## src/rtl/ps2_receiver_pkg.sv

```systemverilog
// Shared definitions for the PS/2 receiver: FSM encoding, default
// filter/timeout constants and the frame parity rule.
package ps2_receiver_pkg;

  localparam int DEFAULT_FILTER_LEN     = 8;
  localparam int DEFAULT_TIMEOUT_CYCLES = 5000;

  typedef enum logic [1:0] {
    ST_IDLE   = 2'd0,
    ST_DATA   = 2'd1,
    ST_PARITY = 2'd2,
    ST_STOP   = 2'd3
  } ps2_state_t;

  // A PS/2 frame is valid when the 8 data bits plus the parity bit hold an
  // odd number of ones.
  function automatic logic frame_parity_ok(input logic [7:0] data_byte,
                                           input logic       parity_bit);
    return ^{data_byte, parity_bit};
  endfunction

endpackage

```

## src/rtl/ps2_input_filter.sv

```systemverilog
// Synchronizes the raw PS/2 clock and data lines into the i_clk domain,
// deglitches the PS/2 clock and produces a one-cycle strobe on each
// accepted falling edge of the filtered clock.
module ps2_input_filter
  import ps2_receiver_pkg::*;
#(
  parameter int FILTER_LEN = DEFAULT_FILTER_LEN
) (
  input  logic i_clk,
  input  logic i_rst_n,
  input  logic i_ps2_clk,
  input  logic i_ps2_data,
  output logic o_data,
  output logic o_fall
);

  localparam int CW = $clog2(FILTER_LEN + 1);
  localparam logic [CW-1:0] CNT_LAST = CW'(FILTER_LEN - 1);

  logic [1:0]    clk_sync;
  logic [1:0]    data_sync;
  logic          filt_clk;
  logic [CW-1:0] run_cnt;

  // Synchronize both lines, then accept a PS/2 clock level change only after
  // FILTER_LEN consecutive samples disagree with the current filtered level.
  always_ff @(posedge i_clk or negedge i_rst_n) begin
    if (!i_rst_n) begin
      // Synchronizers and filter come out of reset at the idle bus level (1)
      // so releasing reset never looks like a falling edge.
      clk_sync  <= 2'b11;
      data_sync <= 2'b11;
      filt_clk  <= 1'b1;
      run_cnt   <= '0;
      o_fall    <= 1'b0;
    end else begin
      // NOTE: non-blocking assignments so every flop samples the pre-edge
      // value of its neighbours; blocking here would collapse the 2-flop chain.
      clk_sync  <= {clk_sync[0], i_ps2_clk};
      data_sync <= {data_sync[0], i_ps2_data};
      o_fall    <= 1'b0;
      if (clk_sync[1] == filt_clk) begin
        run_cnt <= '0;
      end else if (run_cnt == CNT_LAST) begin
        filt_clk <= clk_sync[1];
        run_cnt  <= '0;
        // Filtered level is flipping; it was 1 means this is a 1->0 edge.
        o_fall   <= filt_clk;
      end else begin
        run_cnt <= run_cnt + 1'b1;
      end
    end
  end

  assign o_data = data_sync[1];

endmodule

```

## src/rtl/ps2_receiver.sv

```systemverilog
// PS/2 keyboard receiver: frames start/8 data/parity/stop bits on filtered
// PS/2 clock falling edges and keeps a three-byte history of accepted codes.
module ps2_receiver
  import ps2_receiver_pkg::*;
#(
  parameter int FILTER_LEN     = DEFAULT_FILTER_LEN,
  parameter int TIMEOUT_CYCLES = DEFAULT_TIMEOUT_CYCLES
) (
  input  logic        i_clk,
  input  logic        i_rst_n,
  input  logic        i_PS2_Clk,
  input  logic        i_PS2_Data,
  output logic [23:0] o_Data,
  output logic        o_Valid,
  output logic        o_Error
);

  localparam int TW = $clog2(TIMEOUT_CYCLES);
  localparam logic [TW-1:0] TO_LAST = TW'(TIMEOUT_CYCLES - 1);

  ps2_state_t    state;
  logic [2:0]    bit_cnt;
  logic [7:0]    shift_reg;
  logic          parity_bit;
  logic [TW-1:0] to_cnt;
  logic          ps2_data;
  logic          ps2_fall;

  ps2_input_filter #(
    .FILTER_LEN (FILTER_LEN)
  ) u_filter (
    .i_clk      (i_clk),
    .i_rst_n    (i_rst_n),
    .i_ps2_clk  (i_PS2_Clk),
    .i_ps2_data (i_PS2_Data),
    .o_data     (ps2_data),
    .o_fall     (ps2_fall)
  );

  // Frame FSM, shift register, history and one-cycle status pulses; the
  // timeout check wins over a strobe arriving in the same cycle.
  always_ff @(posedge i_clk or negedge i_rst_n) begin
    if (!i_rst_n) begin
      state      <= ST_IDLE;
      bit_cnt    <= '0;
      shift_reg  <= '0;
      parity_bit <= 1'b0;
      to_cnt     <= '0;
      o_Data     <= '0;
      o_Valid    <= 1'b0;
      o_Error    <= 1'b0;
    end else begin
      o_Valid <= 1'b0;
      o_Error <= 1'b0;
      if (state != ST_IDLE && to_cnt == TO_LAST) begin
        // Abandon the partial frame silently.
        state     <= ST_IDLE;
        bit_cnt   <= '0;
        shift_reg <= '0;
        to_cnt    <= '0;
      end else begin
        if (state == ST_IDLE || ps2_fall) to_cnt <= '0;
        else                              to_cnt <= to_cnt + 1'b1;

        if (ps2_fall) begin
          case (state)
            ST_IDLE: begin
              if (!ps2_data) begin
                state   <= ST_DATA;
                bit_cnt <= '0;
              end
            end
            ST_DATA: begin
              shift_reg <= {ps2_data, shift_reg[7:1]};
              bit_cnt   <= bit_cnt + 1'b1;
              if (bit_cnt == 3'd7) state <= ST_PARITY;
            end
            ST_PARITY: begin
              parity_bit <= ps2_data;
              state      <= ST_STOP;
            end
            ST_STOP: begin
              if (ps2_data && frame_parity_ok(shift_reg, parity_bit)) begin
                o_Data  <= {o_Data[15:0], shift_reg};
                o_Valid <= 1'b1;
              end else begin
                o_Error <= 1'b1;
              end
              state <= ST_IDLE;
            end
            default: state <= ST_IDLE;
          endcase
        end
      end
    end
  end

endmodule

```

## config.mk

```make
export PLATFORM = ihp-sg13g2
export DESIGN_NAME = ps2_receiver
export DESIGN_NICKNAME = d
export VERILOG_FILES = /design/src/rtl/ps2_receiver_pkg.sv /design/src/rtl/ps2_input_filter.sv /design/src/rtl/ps2_receiver.sv
export SDC_FILE = /design/constraint.sdc
export NUM_CORES = 1
export LEC_CHECK = 0
export BUFFER_PORTS_ARGS = -buffer_cell sg13g2_buf_2
export CELL_PAD_IN_SITES_DETAIL_PLACEMENT = 1
export CELL_PAD_IN_SITES_GLOBAL_PLACEMENT = 1
export CORE_AREA = 24 24 115 140
export CTS_BUF_LIST = sg13g2_buf_8
export CTS_CLUSTER_DIAMETER = 60
export CTS_CLUSTER_SIZE = 5
export DETAILED_ROUTE_END_ITERATION = 8
export DIE_AREA = 0 0 139 164
export PLACE_DENSITY_LB_ADDON = 0.1
export REMOVE_ABC_BUFFERS = 1
export SYNTH_ARGS = -nofsm -noshare
export SYNTH_HDL_FRONTEND = slang
export SYNTH_SLANG_ARGS = --single-unit
```

## constraint.sdc

```tcl
create_clock -name i_clk -period 1.6 [get_ports i_clk]
set_clock_uncertainty 0.15 [all_clocks]
set_input_delay 0.24 -clock i_clk [delete_from_list [all_inputs] [get_ports i_clk]]
set_output_delay 0.24 -clock i_clk [all_outputs]
set_load 0.05 [all_outputs]
```

==> results.ini, run 1 <==
[run_status]
status=complete, but fails checks
violations=fanout limit

[floorplan]
start_util=0.4723
die_area_um2=22800
rows=30
dieWidth_um=139
dieHeight_um=164
core-area_um2=10290
io-pin-count=30
nWellTaps=0

[finish]
finalNonFillerCells=303
drive_gt1_frac=0.2079
antennaDiodeCount=0
syn_to_final_growth_pct=19.57
nNetsFinal=308
largest_register_ffs=24

[detailed_routing]
dr_wl_metal3_mm=3.100
drc=0
avgViaCountPerCell=5.832
wl_metal2_mm=4.701
wire_per_inst_um=25.80
wirelength_mm=7.817
ant_nets=0
vias=1767
wl_metal4_um=14
dr.first_iter.drc_count=103
drtPass1Iterations=4

[synth]
synth_compound_area_frac=0.02650
synth_xor_area_frac=0.06871
ys_top_cells_by_count=dfrbpq_1, nor2_1, nand2_1
netlist.area_leader.share=0.6352
yosys.area.top_type=dfrbpq_1
ys_seq_area_frac=0.6352
ys_warn_count=1
synthMuxAreaShare=0.1027
synth.distinct_cells=23
synth-simple-area-share=0.1412
synth_area_leaders=dfrbpq_1, mux2_1, nor2_1
synth_comb_area_leader=simple AND/OR/NAND/NOR gates
ys_ff_latch=63
syn_avg_cell_area_um2=21.60
synth_most_common_cell=dfrbpq_1
netlist_area_um2=4859
ys.flop_type=dfrbpq_1
syn_inst=225

[power_and_ir_drop]
p_leak_uw=0.2924
power.density_nw_per_um2=611.1
power.internal_uw=3025
clkPwrFrac=0.337
power_frac_comb=0.035
peakVddDrop_mv=5.439
p_seq_frac=0.628
swShare=0.1478
netSwitchingPower_uw=524.8

[global_routing]
grt_max_degree=17
grt_usage=0.05230
grt_pass1_wl_mm=12.74
grt_pass1_vias=1947
antenna_found_initial=0
grt.overflow.total=0

[place]
port_buffers=29
dp_hpwl_mm=5.545
place_ws_ns=0.04588
placedCellCount=279
gp_congestion=0.5027

[timing]
rsz0062_at_grt=true
worst_pin_slew_ns=0.3396
finalMaxSlewViolations=0
min_period_ns=1.551
setup_ws_ns=0.04874
relSlewSlack=0.8645
final-hold-violation-count=0
fin_tns_setup_ns=0
fin_crit_sh=0.9695
finalSetupViolations=0
drv_fanout=1
max_freq_ghz=0.6446

[critical_path]
cp.required_ns=1.55
crit_path_start_kind=register
slowest_stage=dfrbpq_2
crit_path_end_kind=register
critPathMaxStageDelay_ns=0.20
crit_arrival_ns=1.50
path_class=reg -> reg
path_max_fanout=4
cpMostUsedCell=xnor2_1
crit_path_cell_trace=xnor2_1 > xnor2_1 > xnor2_1 > xnor2_1 > nor3_2 > buf_8 > buf_1 > mux2_2

[clocking]
clock_path_buffers=2
cts_tree=built
cts_buffers=17
clock_latency_ns=0.22
cts.sinks=63
clkTransAtPathRegs_ns=0.03
cts_max_level=4
root_buffer=buf_8

[worst_hold_path]
hold_path_class=reg -> reg

[flow_run]
drv_cap=0

## layer usage
layer / part of all wire / global-route usage / up-vias
Metal3: 0.40 / 0.07542 / 4
Metal5: 0 / 0 / -
Metal2: 0.60 / 0.1426 / 795
Metal1: - / - / 968
Metal4: 0.0018 / 0 / 0
## placed cells by master, fill, tap and decap left out, drive strengths merged
cell type,instances
buf,80
dfrbpq,63
nor2,31
nand2,28
mux2,27
xnor2,15
a21oi,13
inv,10
xor2,8
nor3,5
nand4,4
nor4,4
nand3,3
nand2b,3
or2,2
and2,2
dlygate4sd3,2
and4,1
a22oi,1
and3,1
## kinds of logic after synthesis
kind of cell,after synthesis
buf+inv,14
mux,27
compound gates,14
flops,63
xor+xnor,23
simple gates,84
## layout make-up
cell class / instances / area, um2
clock inverters: 1 / 5.443
inverters: 9 / 48.99
flip-flops and latches: 63 / 3092
fillers: 623 / 4478
repair buffers: 65 / 615.1
multi-input cells: 148 / 1647
clock buffers: 17 / 401.0
## worst max-delay path, delay by kind of cell, from the launching register on
kind	cells	cell delay, ns
xor+xnor	4	0.52
buf+inv	2	0.22
flops	1	0.20
mux	1	0.19
simple gates	1	0.16
## final timing paths
| check | from | to | slack [ns] | cells after the start |
|---|---|---|---|---|
| worst max-delay path | shift_reg[2]$_DFFE_PN0P_ | o_Data[14]$_DFFE_PN0P_ | 0.05 | 8 |
| worst min-delay path | u_filter.data_sync[0]$_DFF_PN1_ | u_filter.data_sync[1]$_DFF_PN1_ | 0.04 | 0 |
| worst max register to register | shift_reg[2]$_DFFE_PN0P_ | o_Data[14]$_DFFE_PN0P_ | 0.05 | 8 |
| worst min register to register | u_filter.data_sync[0]$_DFF_PN1_ | u_filter.data_sync[1]$_DFF_PN1_ | 0.04 | 0 |
| max in group asynchronous | i_rst_n | o_Data[14]$_DFFE_PN0P_ | 0.82 | 3 |
| min in group asynchronous | i_rst_n | u_filter.run_cnt[3]$_DFF_PN0_ | 0.19 | 2 |
## power by group through the flow
stage          registers [uW]  logic (uW)  clock network (uW)
2_1_floorplan            2250        60.4                   0
3_3_place_gp             2250         119                   0
3_5_place_dp             2250         121                   0
4_1_cts                  2230         125                1230
5_1_grt                  2230         143                1300
6_report                 2230         122                1200
## repair_timing
item,CTS,global route
setup buffers,1,3
pin swaps,3,5
gates cloned,0,0
hold buffers,2,0
setup endpoints to repair,2,22
endpoints found under the hold margin,2,0
resized for setup,0,4
## metrics by stage
step	util	instance area, um2	hold WS, ns	power (uW)
after global placement	0.5168	5316	0.03631	2364
final	0.5647	5810	0.04199	3550
after floorplan	-	4783	0.03358	2309
after detailed placement	0.5168	5316	0.03811	2369
after global routing	0.5647	5810	0.04692	3673
after CTS	0.5601	5763	0.04488	3580
Note: power is estimated with default switching activity, not from simulation.
==> inputs of run 2 (changes only) <==
CORE_AREA = 24 24 131 160   (was 24 24 115 140)
DIE_AREA = 0 0 155 184   (was 0 0 139 164)
==> run 2 against run 1 <==
Effect of this change:
- the run still ends with fanout limit unresolved
- die area up 25%
- utilization down 15 points
- sequential cell count unchanged
- register-to-register slack better by 0.05 ns
- sequential share of layout area down 0.67 points
- non-clock buffer count up 14
- count of clock-buffer cells in the layout unchanged
- global-route usage down 1.1 points
- cell count up 4.6%
- first-iteration DRC count down 57%
==> results.ini, run 2 (synthesis results as in run 1) <==
[critical_path]
crit_arrival_ns=1.46  ; -0.04 ns
crit_path_cell_trace=xnor2_1 > xnor2_1 > xnor2_1 > xnor2_1 > nor3_2 > buf_2 > buf_8 > mux2_2
cp.required_ns=1.55  ; about the same
crit_path_end_kind=register
critPathMaxStageDelay_ns=0.20  ; about the same
cpMostUsedCell=xnor2_1
path_max_fanout=6  ; +2
path_class=reg -> reg
crit_path_start_kind=register
slowest_stage=nor3_2

[detailed_routing]
vias=1784  ; +0.96%
wl_metal2_mm=4.447  ; -5.4%
ant_nets=0  ; unchanged
wirelength_mm=7.894  ; +0.99%
dr_wl_metal3_mm=3.387  ; +9.3%
drtPass1Iterations=4  ; unchanged
dr.first_iter.drc_count=44  ; -57%
wire_per_inst_um=24.90  ; -3.5%
avgViaCountPerCell=5.628  ; -3.5%
wl_metal4_um=59  ; +320%
drc=0  ; unchanged

[finish]
syn_to_final_growth_pct=20.87
final_cell_mix=dfrbpq_1, buf_1, buf_2
layout_commonest_cell=dfrbpq_1
nNetsFinal=322  ; +4.5%
drive_gt1_frac=0.1893  ; -0.01865
antennaDiodeCount=0  ; unchanged
largest_register_ffs=24  ; unchanged

[flow_run]
drv_cap=0  ; unchanged

[power_and_ir_drop]
power.internal_uw=3024  ; about the same
peakVddDrop_mv=8.921  ; +64%
swShare=0.1467  ; -0.001182
p_leak_uw=0.5237  ; +79%
p_seq_frac=0.629  ; about the same
netSwitchingPower_uw=519.9  ; -0.94%
power_frac_comb=0.034  ; about the same
clkPwrFrac=0.337  ; about the same
power.density_nw_per_um2=603.6  ; -1.2%

[clocking]
cts_max_level=4  ; unchanged
cts_tree=built
clkTransAtPathRegs_ns=0.03  ; about the same
cts.sinks=63  ; unchanged
root_buffer=buf_8
cts_buffers=17  ; unchanged
clock_path_buffers=2  ; unchanged
clock_latency_ns=0.22  ; about the same

[global_routing]
antenna_found_initial=0  ; unchanged
grt.overflow.total=0  ; unchanged
grt_max_degree=17  ; unchanged
grt_pass1_vias=2008  ; +3.1%
grt_usage=0.04165  ; -0.01065
grt_pass1_wl_mm=13.01  ; +2.1%

[floorplan]
core-area_um2=14100  ; +37%
rows=35  ; +17%
nWellTaps=0  ; unchanged
start_util=0.3447  ; -0.1277
dieHeight_um=184  ; +12%
io-pin-count=30  ; unchanged
die_area_um2=28520  ; +25%
dieWidth_um=155  ; +12%

[place]
place_ws_ns=0.01388  ; -0.03199 ns
port_buffers=29  ; unchanged
gp_congestion=0.4922  ; -2.1%
dp_hpwl_mm=5.968  ; +7.6%

[timing]
hold_slack_ns=0.04177  ; -0.0002274 ns
max_freq_ghz=0.6650  ; +3.2%
final-hold-violation-count=0  ; unchanged
rsz0062_at_grt=true
finalSetupViolations=0  ; unchanged
setup_ws_ns=0.09625  ; +0.04752 ns
fin_crit_sh=0.9398  ; -0.02970
worst_pin_slew_ns=0.3298  ; -0.009822 ns
min_period_ns=1.504  ; -0.04752 ns
relSlewSlack=0.8685  ; +0.003917
drv_fanout=1  ; unchanged
finalMaxSlewViolations=0  ; unchanged

[run_status]
status=complete, but fails checks
violations=fanout limit

[worst_hold_path]
hold_path_class=reg -> reg

## run 2: cell count changes in the layout (fill, tap and decap cells not counted)
cell      before  now
buf_1         26   40
buf_8         21   18
dfrbpq_1      60   63
dfrbpq_2       3    0
buf_4          0    2
buf_2         33   34
## run 2: worst paths after layout
check / from / endpoint / slack, ns / cells after the start
worst max register to register: shift_reg[2]$_DFFE_PN0P_ / o_Data[15]$_DFFE_PN0P_ / 0.1 / 8
worst min-delay path: u_filter.clk_sync[0]$_DFF_PN1_ / u_filter.clk_sync[1]$_DFF_PN1_ / 0.04 / 0
max in group asynchronous: i_rst_n / o_Data[5]$_DFFE_PN0P_ / 0.80 / 3
worst max-delay path: shift_reg[2]$_DFFE_PN0P_ / o_Data[15]$_DFFE_PN0P_ / 0.1 / 8
worst min register to register: u_filter.clk_sync[0]$_DFF_PN1_ / u_filter.clk_sync[1]$_DFF_PN1_ / 0.04 / 0
min in group asynchronous: i_rst_n / state[0]$_DFFE_PN0P_ / 0.07 / 1
## run 2: critical path, delay by kind of cell, from the launching register on
family,cells,cell delay (ns)
and+or+nand+nor,1,0.20
xor gates and xnor gates,4,0.46
buffers and inverters,2,0.22
muxes,1,0.17
DFF,1,0.18
## run 2: final cells by class
type	instances	area, um2
Multi-Input combinational cell	148	1647
Clock inverter	1	5.443
Sequential cell	63	3086
Clock buffer	17	401.0
Fill cell	924	8225
Inverter	9	48.99
Timing Repair Buffer	79	684.0
## run 2: repair_timing
action / 4_1_cts / 5_1_grt
hold buffers: 2 / 0
setup buffers: 0 / 5
endpoints found under the hold margin: 2 / 0
gates resized for setup: 0 / 1
setup endpoints to repair: 0 / 26
## run 2: power groups by stage
stage / combinational (uW) / clock (uW) / sequential (uW)
after floorplan: 60.4 / 0 / 2250
after global placement: 119 / 0 / 2250
after detailed placement: 123 / 0 / 2250
after CTS: 126 / 1240 / 2230
after global routing: 139 / 1300 / 2230
final: 121 / 1190 / 2230
## run 2: through the flow
step	power, uW	setup TNS, ns	area (um2)	cells	util
2_1_floorplan	2309	-4.623	4783	220	-
3_3_place_gp	2366	0	5394	292	0.3826
3_5_place_dp	2371	0	5394	292	0.3826
4_1_cts	3593	0	5833	312	0.4138
5_1_grt	3671	-0.009889	5873	317	0.4166
6_report	3545	0	5873	317	0.4166
## run 2: per-layer routing
layer,track usage,share of wire
Metal5,0,0
Metal4,0,0.0075
Metal3,0.06365,0.43
Metal2,0.1079,0.56
==> inputs of run 3 (changes only) <==
CORE_AREA = 22 22 129 158   (was 24 24 131 160)
DIE_AREA = 0 0 151 180   (was 0 0 155 184)
SETUP_SLACK_MARGIN = 0.5   (was default)
==> run 3 against run 2 <==
Effect of this change:
- largest power group unchanged
- the run still ends with fanout limit unresolved
- setup slack improved by 0.041 ns
- critical path depth increased by 6
- fmax increased by 2.8%
- critical endpoint is now to_cnt[3]$_DFF_PN0_
- highest routed layer unchanged
- sequential cell count unchanged
==> results.ini, run 3 (synthesis results as in run 1) <==
[run_status]
status=complete, but fails checks
violations=fanout limit

[finish]
nNetsFinal=349  ; +8.4%
final_cell_mix=buf_1, dfrbpq_1, buf_2
layout_commonest_cell=buf_1
largest_register_ffs=24  ; unchanged
syn_to_final_growth_pct=31.85
postLayoutCellArea_um2=6407  ; +9.1%
drive_gt1_frac=0.3023  ; +0.1131
fillCellCount=909  ; -1.6%
antennaDiodeCount=0  ; unchanged
fin_util=0.4544  ; +0.03784

[clocking]
clock_latency_ns=0.22  ; about the same
cts.sinks=63  ; unchanged
cts_buffers=17  ; unchanged
clock_path_buffers=2  ; unchanged
cts_max_level=4  ; unchanged
clkTransAtPathRegs_ns=0.03  ; about the same
cts_tree=built
root_buffer=buf_8

[floorplan]
dieHeight_um=180  ; -2.2%
core-area_um2=14100  ; unchanged
start_util=0.3447  ; unchanged
rows=35  ; unchanged
dieWidth_um=151  ; -2.6%
nWellTaps=0  ; unchanged
io-pin-count=30  ; unchanged
die_area_um2=27180  ; -4.7%

[place]
gp_congestion=0.4611  ; -6.3%
dp_hpwl_mm=5.687  ; -4.7%
placed_area_um2=5262  ; -2.5%
port_buffers=29  ; unchanged
place_ws_ns=0.1001  ; +0.08625 ns

[global_routing]
antenna_found_initial=0  ; unchanged
grt_usage=0.04599  ; +0.004337
grt_pass1_wl_mm=13.80  ; +6.0%
grt_pass1_vias=2095  ; +4.3%
grt_max_degree=17  ; unchanged
grt.overflow.total=0  ; unchanged

[timing]
max_freq_ghz=0.6835  ; +2.8%
rsz0062_at_grt=true
finalMaxSlewViolations=0  ; unchanged
setup_ws_ns=0.1370  ; +0.04078 ns
fin_crit_sh=0.9144  ; -0.02549
finalSetupViolations=0  ; unchanged
min_period_ns=1.463  ; -0.04078 ns
relSlewSlack=0.8715  ; +0.003000
drv_fanout=1  ; unchanged
final-hold-violation-count=0  ; unchanged
worst_pin_slew_ns=0.3223  ; -0.007522 ns

[power_and_ir_drop]
p_leak_uw=0.4988  ; -4.8%
p_total_uw=3566  ; +0.59%
peakVddDrop_mv=6.466  ; -28%
power.density_nw_per_um2=556.6  ; -7.8%

[detailed_routing]
avgViaCountPerCell=5.593  ; -0.62%
wirelength_mm=8.585  ; +8.8%
dr.first_iter.drc_count=50  ; +14%
drtPass1Iterations=4  ; unchanged
wire_per_inst_um=24.96  ; +0.22%
vias=1924  ; +7.8%
drc=0  ; unchanged
ant_nets=0  ; unchanged

[critical_path]
path_class=reg -> reg
cp.required_ns=1.55  ; about the same
crit_path_end_kind=register
path_max_fanout=2  ; -4
crit_arrival_ns=1.41  ; -0.05 ns
crit_path_start_kind=register

[flow_run]
drv_cap=0  ; unchanged

[worst_hold_path]
hold_path_class=reg -> reg

[run 3: metrics by stage]
stage	TNS (ns)	std cells	hold WS, ns
2_1_floorplan	-4.623	220	0.03358
3_3_place_gp	0	275	0.03582
3_5_place_dp	0	275	0.04039
4_1_cts	0	339	0.04814
5_1_grt	0	344	0.04908
6_report	0	344	0.04542
[run 3: worst max-delay path, stage by stage, from the launching register on]
cell and delay, ns:
dfrbpq_2 0.18, nand3_1 0.10, buf_1 0.09, buf_1 0.07, buf_1 0.07, buf_1 0.07, buf_1 0.07, buf_1 0.06
buf_1 0.06, buf_1 0.07, buf_1 0.06, buf_1 0.07, buf_1 0.07, xor2_1 0.10, nor2_1 0.05
[run 3: cell type report]
class,count,area [um2],area share
multi-input cells,148,1776,0.2773
flip-flops and latches,63,3103,0.4843
clock inverters,1,5.443,0.0008496
inverters,9,48.99,0.007647
clock buffers,17,401.0,0.06259
repair buffers,106,1072,0.1674
[run 3: repair_timing]
action	in CTS	in global routing
hold buffers	2	0
gates resized for setup	42	14
endpoints found under the setup margin	47	53
pin swaps	23	7
gates cloned	0	0
setup buffers	44	5
hold endpoints to repair	2	0
[run 3: layer usage]
layer / global-route usage / up-vias / wire [um]
Metal1: - / 1046 / -
Metal2: 0.1257 / 869 / 5235
Metal5: 0 / - / 0
Metal3: 0.06415 / 9 / 3304
Metal4: 0 / 0 / 45
[run 3: worst paths after layout]
path | cells past startpoint | slack, ns | end | startpoint
max | 14 | 0.14 | to_cnt[3]$_DFF_PN0_ | to_cnt[1]$_DFF_PN0_
min | 0 | 0.05 | u_filter.data_sync[1]$_DFF_PN1_ | u_filter.data_sync[0]$_DFF_PN1_
max reg2reg | 14 | 0.14 | to_cnt[3]$_DFF_PN0_ | to_cnt[1]$_DFF_PN0_
min reg2reg | 0 | 0.05 | u_filter.data_sync[1]$_DFF_PN1_ | u_filter.data_sync[0]$_DFF_PN1_
max in group asynchronous | 3 | 0.78 | to_cnt[8]$_DFF_PN0_ | i_rst_n
min in group asynchronous | 1 | 0.07 | u_filter.run_cnt[1]$_DFF_PN0_ | i_rst_n
[run 3: report_power, final]
part / switching [uW] / internal, uW
sequential: 29.2 / 2210
clock: 428 / 772
combinational: 74.4 / 56.8
